### src/rtl/line_collector.sv
// Captures a packed per-PE result bus on load and streams it out one word per cycle, tap 0 first.
// Optional LINE_COLLECTOR_OVERFLOW_EN adds a sticky overflow flag and a saturating dropped-load count.
module line_collector #(
  parameter int pNoTaps     = 8,
  parameter int pDataLength = 16,
  parameter int pPtrLength  = 3
) (
  input  logic                           clk,
  input  logic                           reset,
  input  logic                           clear,
  input  logic                           load,
  input  logic [pDataLength*pNoTaps-1:0] taps_in,
  output logic                           in_ready,
  output logic                           out_valid,
  input  logic                           out_ready,
  output logic [pDataLength-1:0]         out_data,
  output logic [pPtrLength-1:0]          out_idx,
  output logic                           out_last
`ifdef LINE_COLLECTOR_OVERFLOW_EN
  ,
  output logic                           overflow,
  output logic [7:0]                     overflow_count
`endif
);

  typedef enum logic {
    IDLE  = 1'b0,
    SHIFT = 1'b1
  } state_t;

  localparam logic [pPtrLength-1:0] LAST_IDX = pPtrLength'(pNoTaps - 1);

  state_t                                   r_state;
  state_t                                   w_state_nxt;
  logic [pNoTaps-1:0][pDataLength-1:0]      r_cap;
  logic [pDataLength-1:0]                   r_data;
  logic [pPtrLength-1:0]                    r_idx;
  logic [pPtrLength-1:0]                    w_idx_inc;
  logic                                     w_hs;
  logic                                     w_fin;
  logic                                     w_load_acc;

  // State register
  always_ff @(posedge clk or posedge reset) begin
    if (reset) begin
      r_state <= IDLE;
    end else if (clear) begin
      r_state <= IDLE;
    end else begin
      r_state <= w_state_nxt;
    end
  end

  // Next-state logic
  always_comb begin
    w_state_nxt = r_state;
    case (r_state)
      IDLE:    if (w_load_acc) w_state_nxt = SHIFT;
      SHIFT:   if (w_fin && !w_load_acc) w_state_nxt = IDLE;
      default: w_state_nxt = IDLE;
    endcase
  end

  // Output / handshake logic; in_ready is combinational from out_ready so a new
  // line can be taken on the same edge the last word leaves.
  always_comb begin
    out_valid  = (r_state == SHIFT);
    out_last   = out_valid && (r_idx == LAST_IDX);
    out_data   = r_data;
    out_idx    = r_idx;
    w_hs       = out_valid && out_ready;
    w_fin      = w_hs && out_last;
    in_ready   = (r_state == IDLE) || w_fin;
    w_load_acc = load && in_ready;
    w_idx_inc  = r_idx + pPtrLength'(1);
  end

  always_ff @(posedge clk or posedge reset) begin
    if (reset) begin
      r_cap  <= '0;
      r_data <= '0;
      r_idx  <= '0;
    end else if (clear) begin
      r_cap  <= '0;
      r_data <= '0;
      r_idx  <= '0;
    end else if (w_load_acc) begin
      r_cap  <= taps_in;
      r_data <= taps_in[pDataLength-1:0];
      r_idx  <= '0;
    end else if (w_fin) begin
      r_data <= '0;
      r_idx  <= '0;
    end else if (w_hs) begin
      r_data <= r_cap[w_idx_inc];
      r_idx  <= w_idx_inc;
    end
  end

`ifdef LINE_COLLECTOR_OVERFLOW_EN
  logic       w_drop;
  logic       r_ovf;
  logic [7:0] r_ovf_cnt;

  assign w_drop = load && !in_ready;

  always_ff @(posedge clk or posedge reset) begin
    if (reset) begin
      r_ovf     <= 1'b0;
      r_ovf_cnt <= '0;
    end else if (clear) begin
      r_ovf     <= 1'b0;
      r_ovf_cnt <= '0;
    end else if (w_drop) begin
      r_ovf <= 1'b1;
      if (r_ovf_cnt != 8'hFF) r_ovf_cnt <= r_ovf_cnt + 8'd1;
    end
  end

  assign overflow       = r_ovf;
  assign overflow_count = r_ovf_cnt;
`endif

endmodule

### config.mk
export PLATFORM = asap7
export DESIGN_NAME = line_collector
export DESIGN_NICKNAME = d
export VERILOG_FILES = /design/src/rtl/line_collector.sv
export SDC_FILE = /design/constraint.sdc
export NUM_CORES = 1
export LEC_CHECK = 0
export ABC_AREA = 1
export BUFFER_PORTS_ARGS = -buffer_cell BUFx4_ASAP7_75t_R
export CORE_ASPECT_RATIO = 1.5
export CORE_UTILIZATION = 50
export CORNER = TC
export CTS_BUF_LIST = BUFx2_ASAP7_75t_R BUFx4_ASAP7_75t_R BUFx8_ASAP7_75t_R
export DETAILED_ROUTE_END_ITERATION = 12
export PLACE_DENSITY = 0.69
export SLEW_MARGIN = 20
export SYNTH_ARGS = -nofsm -noshare
export SYNTH_HDL_FRONTEND = slang
export SYNTH_SLANG_ARGS = --single-unit
### constraint.sdc
# times in ps, capacitances in fF
create_clock -name clk -period 530 [get_ports clk]
set_clock_uncertainty 10 [all_clocks]
set_input_delay 26.5 -clock clk [delete_from_list [all_inputs] [get_ports clk]]
set_output_delay 26.5 -clock clk [all_outputs]
set_load 10 [all_outputs]
# Word level (Yosys, flattened, before mapping)
# Cells that the tools add are included.
# W data, S select, Z words.
[word_totals]
reg_bits = 148
input_bits = 133
wordCells = 40
[op_classes]
add_sub_neg = 1
order_cmp = 1
eq_ne = 1
n_mux = 16
bitwise_logic = 1
n_reduce_logical = 9
[op_table]
columns = ["operator", "n"]
rows = [
  ["$mux W128", 2],
  ["$mux W16", 5],
  ["$bmux W16 S3", 1],
  ["$mux W3", 4],
  ["$logic_and A1 B1 Y1", 5],
  ["$lt A3 B4 Y1 const B", 1],
  ["$reduce_bool A4 Y1", 1],
  ["$add A3 B1 Y3 const B", 1],
  ["$eq A3 B3 Y1 const B", 1],
  ["$mux W1", 3],
  ["$pmux W1 S2", 1],
  ["$reduce_bool A2 Y1", 1],
  ["$logic_not A1 Y1", 1],
  ["$logic_or A1 B1 Y1", 1],
  ["$not A1 Y1", 1],
]

# Depth between registers and ports, before layout
# Gate-level depths: netlist (run 1).
[depth]
word_depth = 10
ltp_mapped = 8

# Least setup slack after synthesis (run 1)
# No wires, ideal clock.
[synth_path]
kind = "reg-to-reg"
from = "register r_state (netlist: out_valid)"
to = "register r_data[0] (netlist: out_data[0])"
t_arrival_ps = 272.1
t_required_ps = 497.5
slack_ps = 225.3
stages_incl_launch_ff = 9
synth_period_minus_slack_ps = 304.7
path_cell_list = "DFFASRHQNx1 > INVx2 > NAND2x1 > INVx1 > AOI221x1 > BUFx3 > BUFx4f > OAI21x1 > AOI21x1"
[synth_via]
elab_chain_cells = 6
[synth_rtl]
columns = ["element", "line", "rtl"]
rows = [
  ["start: declaration", "33", "state_t r_state;"],
  ["start signal: assignment", "50", "r_state <= w_state_nxt;"],
  ["$logic_and A1 B1 Y1 (on tied branches)", "71, 68", ""],
  ["$logic_and A1 B1 Y1", "72", "w_fin = w_hs && out_last;"],
  ["$logic_or A1 B1 Y1", "73", "in_ready = (r_state == IDLE) || w_fin;"],
  ["$logic_and A1 B1 Y1", "74", "w_load_acc = load && in_ready;"],
  ["$mux W16", "87", "end else if (w_load_acc) begin"],
  ["$mux W16", "83", "end else if (clear) begin"],
  ["end signal: assignment", "89", "r_data <= taps_in[pDataLength-1:0];"],
  ["end signal: assignment", "95", "r_data <= r_cap[w_idx_inc];"],
  ["end: declaration", "36", "logic [pDataLength-1:0] r_data;"],
]
# Parallel ways exist; a longest one is shown, timed or not.
# A chain may end at the register's enable or synchronous reset.

# Worst setup path after layout (run 1)
[layout_path]
from = "register r_idx[1] (netlist: out_idx[1])"
to = "register r_cap[117] in the netlist's numbering"
[layout_via]
elab_chain_cells = 6
[layout_rtl]
columns = ["element", "line", "rtl"]
rows = [
  ["start: declaration", "37", "logic [pPtrLength-1:0] r_idx;"],
  ["start signal: assignment", "96", "r_idx <= w_idx_inc;"],
  ["$eq A3 B3 Y1", "68", "out_last = out_valid && (r_idx == LAST_IDX);"],
  ["$logic_and A1 B1 Y1", "68", ""],
  ["$logic_and A1 B1 Y1", "72", ""],
  ["$logic_or A1 B1 Y1", "73", ""],
  ["$logic_and A1 B1 Y1", "74", ""],
  ["$reduce_bool A2 Y1 (no source line)", "-", ""],
  ["end signal: assignment", "88", "r_cap <= taps_in;"],
  ["end: declaration", "35", "logic [pNoTaps-1:0][pDataLength-1:0] r_cap;"],
]
# No other way between the ends.

==> metrics.yaml, run 1 <==
gp_congestion: 0.622
maxCapViolCount: 0
r2r_slack_ps: 82
drtIter0Drc: 179
cp_max_fo: 60
ant_nets: 0
outcome: "finished clean"
mappedNetlistArea_sq_um: 119
power_density_mw_per_mm2: 4210
rsz0062_at_grt: "no"
path_class: "flip-flop to flip-flop"
ys.flop_type: "DFFASRHQNx1"
core_area_sq_um: 233
cpPeakStageDelay_ps: 128
grt_pass1_vias: 9068
tightest_slew_ps: 203
async_flop_share_pct: 100
ys_warn_count: 1
ctsRootBufferMaster: "BUFx4"
wirelength_mm: 3.23
finalHoldViolCount: 0
avgSynthCellArea_sq_um: 0.145
ir_drop_mv: 1.71
rows: 69
vias_per_cell: 6.19
required_ps: 574
layout-drive-gt1-share_pct: 41.8
grt_max_degree: 104
antennaDiodeCount: 0
htreeDepth: 4
post-route-drc-count: 0
crit_slowest_cell: "DFFASRHQNx1"
synth_most_common_cell: "INVx1"
power_mw: 0.739
clkLatencyLatePin_ps: 80
clock_path_buffers: 2
startpoint_type: "flip-flop"
port_buffers: 154
fmax_ghz: 2.23
yosys.area.top_type: "DFFASRHQNx1"
cts_tree: "built"
wl_per_cell_um: 1.97
slew_viol_final: 0
synth_top_cell_area_share_pct: 46.8
dieArea_sq_um: 305
synth-seq-cells: 147
grt.overflow.total: 0
hold_path_class: "input port to flip-flop"
period_needed_ps: 448
finalCritPeriodShare_pct: 84.6
dieWidth_um: 14.6
io_pins: 155
wl_m3_mm: 1.78
wl_m4_um: 263
drt-m2-wl_mm: 1.07
nets: 1625
vias: 10200
comb_power_share_pct: 30.5
yosysUniqueCellTypes: 29
die_h_um: 20.9
synth_commonest_cells: "INVx1, DFFASRHQNx1, OAI22x1"
seq_area_frac_synth_pct: 46.8
grt.total_usage_pct: 12.3
p_leak_nw: 124
synth.area.top_cells: "DFFASRHQNx1, OAI22x1, INVx1, NOR2x1, AOI21x1"
setup_tns_ps: 0
cts_setup_buffers: 0
cp_cell_sequence: "NOR3x2 -> AOI21x1 -> OAI21x1 -> BUFx10 -> BUFx24 -> OAI22x1"
area_delta_synth_final_pct: 47.6
swShare_pct: 35.6
grt_pass1_wl_mm: 4.70
setup_violations: 0
pwr-share-seq_pct: 35.2
start_util_pct: 51.0
cts_buffers: 17
syn_inst: 819
arrival_ps: 492
clock_power_share_pct: 34.3
internal_power_mw: 0.476
clock_sinks: 147
maxSlewHeadroom_pct: 36.5
p_switching_mw: 0.263
drt_pass1_iterations: 4
dp_hpwl_mm: 2.03
endpoint_kind: "flip-flop"
clk_pin_slew_ps: 17
utilization_pct: 75.2
## worst max-delay path, delay by kind of cell, from the launching register on
kind / cells / cell delay, ps
buffers and inverters: 2 / 80
and+or+nand+nor: 1 / 51
DFF: 1 / 128
AOI/OAI and AO/OA: 3 / 100
## through the flow
stage / hold slack (ps) / setup WS, ps / instance area (sq um) / instances
6_report: 5.36 / 81.5 / 176 / 1643
5_1_grt: 1.49 / 79.3 / 176 / 1643
4_1_cts: -40.2 / 102 / 164 / 1499
3_5_place_dp: 45.2 / 121 / 141 / 1215
3_3_place_gp: 45.2 / 130 / 141 / 1215
2_1_floorplan: 19.2 / 95.3 / 125 / 965
## state kept, by name, summed over array words and instances, names as in the netlist
name       count
out_valid      1
r_cap        127
out_data      16
out_idx        3
## cell families after synthesis
family,synth area share (%)
AOI/OAI and AO/OA,30.5
buffers and inverters,12.2
DFF,46.8
and+or+nand+nor,9.83
xor gates and xnor gates,0.539
other,0.0368
## timing repair
action                                 CTS  global route
setup endpoints to repair                0             0
endpoints found under the hold margin  183           101
hold buffers                           252           141
gates resized for setup                  0             0
## power groups by stage
stage / Combinational [mW] / Sequential [mW] / Clock [mW]
detailed placement: 0.171 / 0.265 / 0
global placement: 0.171 / 0.265 / 0
global route: 0.234 / 0.261 / 0.265
CTS: 0.201 / 0.260 / 0.256
finish: 0.225 / 0.260 / 0.254
floorplan: 0.127 / 0.261 / 0
## worst paths after layout
check | from | endpoint | cells after the start
setup / recovery | out_idx[1] | r_cap[117] | 6
hold / removal | clear | out_data[11] | 4
setup reg to reg | out_idx[1] | r_cap[117] | 6
hold reg to reg | r_cap[10] | r_cap[10] | 1
max in group asynchronous | reset | r_cap[5] | 7
min in group asynchronous | reset | r_cap[55] | 6
## layer usage
layer	vias up	share of wire (%)	track usage, %
M7	-	0	0
M6	0	0	0
M5	0	3.9	3.76
M4	114	8.1	3.15
M3	615	55	27.1
M2	5611	33	26.0
M1	3832	-	-
## placed cells by master (no fill, tap or decap)
cell type    Yosys  final
NOR2x1          84     84
BUFx3           18      5
OR2x2            3      3
TIEHIx1          1    147
AND3x1           3      3
BUFx2           23    397
OR3x1            1      1
DFFASRHQNx1    147    147
NAND2x1         20     20
AOI221x1         1      1
AO21x1           1      1
BUFx4            0    155
OAI21x1         57     57
AOI22x1         20     20
INVx3            0      3
BUFx24           0      2
INVx5            0      1
NOR3x2           1      1
AOI21x1         63     63
OAI22x1        127    127
NAND2x2          1      1
INVx1          205    204
BUFx16f          0      1
OA211x2          1      1
INVx2            3      6
BUFx6f           2      6
BUFx10           0      2
AOI211x1         1      1
XOR2x2           3      3
OA21x2           3      3
INVx4            0      3
AND2x2          16     16
XNOR2x2          1      1
NOR2x2           1      1
BUFx8            0     18
## cell type report
cell class | instances | area (sq um)
multi-input cells | 408 | 48.7
fillers | 1124 | 57.9
tie cells | 147 | 6.43
repair buffers | 563 | 47.3
well taps | 138 | 4.02
clock buffers | 23 | 3.54
flip-flops and latches | 147 | 55.7
inverters | 208 | 9.19
clock inverters | 9 | 0.671
Power figures use the tool's default switching activity.
==> inputs of run 2 (changes only) <==
--- a/config.mk
+++ b/config.mk
@@ -12,7 +12,7 @@
 export CORNER = TC
 export CTS_BUF_LIST = BUFx2_ASAP7_75t_R BUFx4_ASAP7_75t_R BUFx8_ASAP7_75t_R
 export DETAILED_ROUTE_END_ITERATION = 12
-export PLACE_DENSITY = 0.69
+export PLACE_DENSITY = 0.72
 export SLEW_MARGIN = 20
 export SYNTH_ARGS = -nofsm -noshare
 export SYNTH_HDL_FRONTEND = slang
==> constraint.sdc (replaced) <==
# times in ps, capacitances in fF
create_clock -name clk -period 410 [get_ports clk]
set_clock_uncertainty 10 [all_clocks]
set_input_delay 20.5 -clock clk [delete_from_list [all_inputs] [get_ports clk]]
set_output_delay 20.5 -clock clk [all_outputs]
set_load 10 [all_outputs]
==> run 2 against run 1 <==
  * Die area unchanged
  * Count of clock-buffer cells in the layout is 4 lower
  * Clock power increased by 27%
  * Worst setup slack got worse by 67 ps
  * Routed wire length grew 6.0%
==> metrics.yaml, run 2 (synthesized netlist as in run 1, its figures left out) <==
outcome: "finished clean"
port_buffers: 154  # unchanged
dieArea_sq_um: 305  # unchanged
hold_path_class: "input port to flip-flop"
final_common_cell: "BUFx2"
startpoint_type: "flip-flop"
hold_path_end: "r_cap[28]"
start_util_pct: 51.0  # unchanged
fmax_ghz: 2.53  # +13%
ctsRootBufferMaster: "BUFx4"
swShare_pct: 36.9  # +1.4 points
rr_startpoint: "out_idx[1]"
core_area_sq_um: 233  # unchanged
dp_slack_ps: 55.4  # -65.5 ps
path_class: "flip-flop to flip-flop"
rows: 69  # unchanged
clock_power_share_pct: 33.6  # -0.7 points
wl_per_cell_um: 2.01  # +2.2%
internal_power_mw: 0.604  # +27%
regMostFlops: "r_cap"
hold_buffers: 253  # +0.40%
maxSlewHeadroom_pct: 34.1  # -2.4 points
nets: 1686  # +3.8%
power_mw: 0.959  # +30%
endpoint_kind: "flip-flop"
ir_drop_mv: 2.49  # +46%
layout-drive-gt1-share_pct: 44.1  # +2.3 points
drt_pass1_iterations: 4  # unchanged
grt_max_degree: 72  # -31%
cpPeakStageDelay_ps: 86  # -41 ps
cp_cell_sequence: "NOR3x2 -> AOI21x1 -> NOR2x2 -> NAND2x2 -> BUFx3 -> OAI22x1 -> BUFx2"
grt_pass1_vias: 9232  # +1.8%
wl_m4_um: 327  # +24%
p_switching_mw: 0.354  # +35%
clock_path_buffers: 2  # unchanged
fin_ws_ps: 14.1  # -67.4 ps
comb_power_share_pct: 31.4  # +0.9 points
drt-m2-wl_mm: 1.06  # -0.84%
whs_path_depth: 6  # +2
ant_nets: 0  # unchanged
period_needed_ps: 396  # -52.6 ps
largest_reg_flops: 127  # unchanged
reg2reg_depth: 7  # +1
cts_buffers: 17  # unchanged
post_cts_resized: 0  # unchanged
pwr-share-seq_pct: 35.0  # -0.2 points
p_leak_nw: 128  # +3.8%
slew_viol_final: 0  # unchanged
setup_violations: 0  # unchanged
dp_hpwl_mm: 2.05  # +0.76%
finalCritPeriodShare_pct: 96.6  # +12 points
wirelength_mm: 3.43  # +6.0%
tightest_slew_ps: 211  # +7.55 ps
dieWidth_um: 14.6  # unchanged
antennaDiodeCount: 0  # unchanged
drtIter0Drc: 137  # -23%
finalHoldViolCount: 0  # unchanged
crit_slowest_cell: "DFFASRHQNx1"
setup_tns_ps: 0  # unchanged
rsz0062_at_grt: "no"
layout_common_cells: "BUFx2, INVx1, BUFx4"
power_density_mw_per_mm2: 5350  # +27%
htreeDepth: 4  # unchanged
grt.total_usage_pct: 12.5  # +0.15 points
grt.overflow.total: 0  # unchanged
cts_setup_buffers: 0  # unchanged
io_pins: 155  # unchanged
area_delta_synth_final_pct: 50.7
cp_max_fo: 24  # -60%
worstHoldStart: "taps_in[28]"
maxCapViolCount: 0  # unchanged
rr_endpoint: "r_cap[123]"
cts_tree: "built"
clk_pin_slew_ps: 18  # about the same
clkLatencyLatePin_ps: 81  # about the same
vias: 10700  # +5.1%
grt_pass1_wl_mm: 4.76  # +1.3%
gp_congestion: 0.610  # -1.9%
required_ps: 474  # -99 ps
clock_sinks: 147  # unchanged
die_h_um: 20.9  # unchanged
arrival_ps: 460  # -32 ps
post-route-drc-count: 0  # unchanged
wl_m3_mm: 1.91  # +7.1%
vias_per_cell: 6.28  # +1.4%
r2r_slack_ps: 14  # -67 ps
## run 2: cell count changes in the layout (fill, tap and decap cells not counted)
cell     previous run  this run
BUFx2             397       450
INVx3               3         2
INVx6               0         1
BUFx10              2         1
INVx4               3         5
INVx5               1         2
BUFx8              18        16
BUFx3               5        14
BUFx16f             1         0
BUFx24              2         1
INVx2               6         7
## run 2: power by group through the flow
stage | clock network (mW) | registers [mW] | logic, mW
finish | 0.322 | 0.335 | 0.301
global route | 0.335 | 0.336 | 0.312
CTS | 0.323 | 0.335 | 0.263
detailed placement | 0 | 0.341 | 0.223
global placement | 0 | 0.341 | 0.222
floorplan | 0 | 0.337 | 0.165
## run 2: through the flow
| step | utilization, % | cells | cell area [sq um] | hold WS (ps) |
|---|---|---|---|---|
| 2_1_floorplan | - | 965 | 125 | 13.2 |
| 3_3_place_gp | 61.0 | 1224 | 142 | 39.0 |
| 3_5_place_dp | 61.0 | 1224 | 142 | 39.1 |
| 4_1_cts | 70.7 | 1509 | 165 | -46.2 |
| 5_1_grt | 76.8 | 1704 | 179 | 0.299 |
| 6_report | 76.8 | 1704 | 179 | 3.59 |
## run 2: worst max path at each step
stage / startpoint / endpoint / cells after the start
2_1_floorplan: out_valid / out_data[0] / 8
3_3_place_gp: out_idx[1] / r_cap[50] / 6
3_5_place_dp: out_idx[1] / r_cap[125] / 6
4_1_cts: out_idx[1] / out_idx[1] / 4
5_1_grt: out_idx[1] / out_idx[1] / 4
6_report: out_idx[1] / r_cap[123] / 7
## run 2: per-layer routing
| metal | up-vias | share of wire [%] | global-route usage, % |
|---|---|---|---|
| M5 | 0 | 4.1 | 3.05 |
| M2 | 5793 | 31 | 26.8 |
| M6 | 0 | 0 | 0 |
| M7 | - | 0 | 0 |
| M1 | 3954 | - | - |
| M4 | 132 | 9.5 | 3.07 |
| M3 | 814 | 56 | 27.7 |
## run 2: worst max-delay path, delay by kind of cell, from the launching register on
kind	cells	cell delay, ps
buffers and inverters	2	98
AO/OA/AOI/OAI	2	64
flip-flops	1	86
AND/OR/NAND/NOR	3	112
## run 2: final cells by class
cell class,count,area [sq um]
clock buffer,19,3.05
clock inverter,13,1.05
fill,1053,54.2
inverter,208,9.19
multi-input combinational,408,48.7
sequential,147,55.7
tap,138,4.02
tie,147,6.43
timing repair buffer,624,51.1
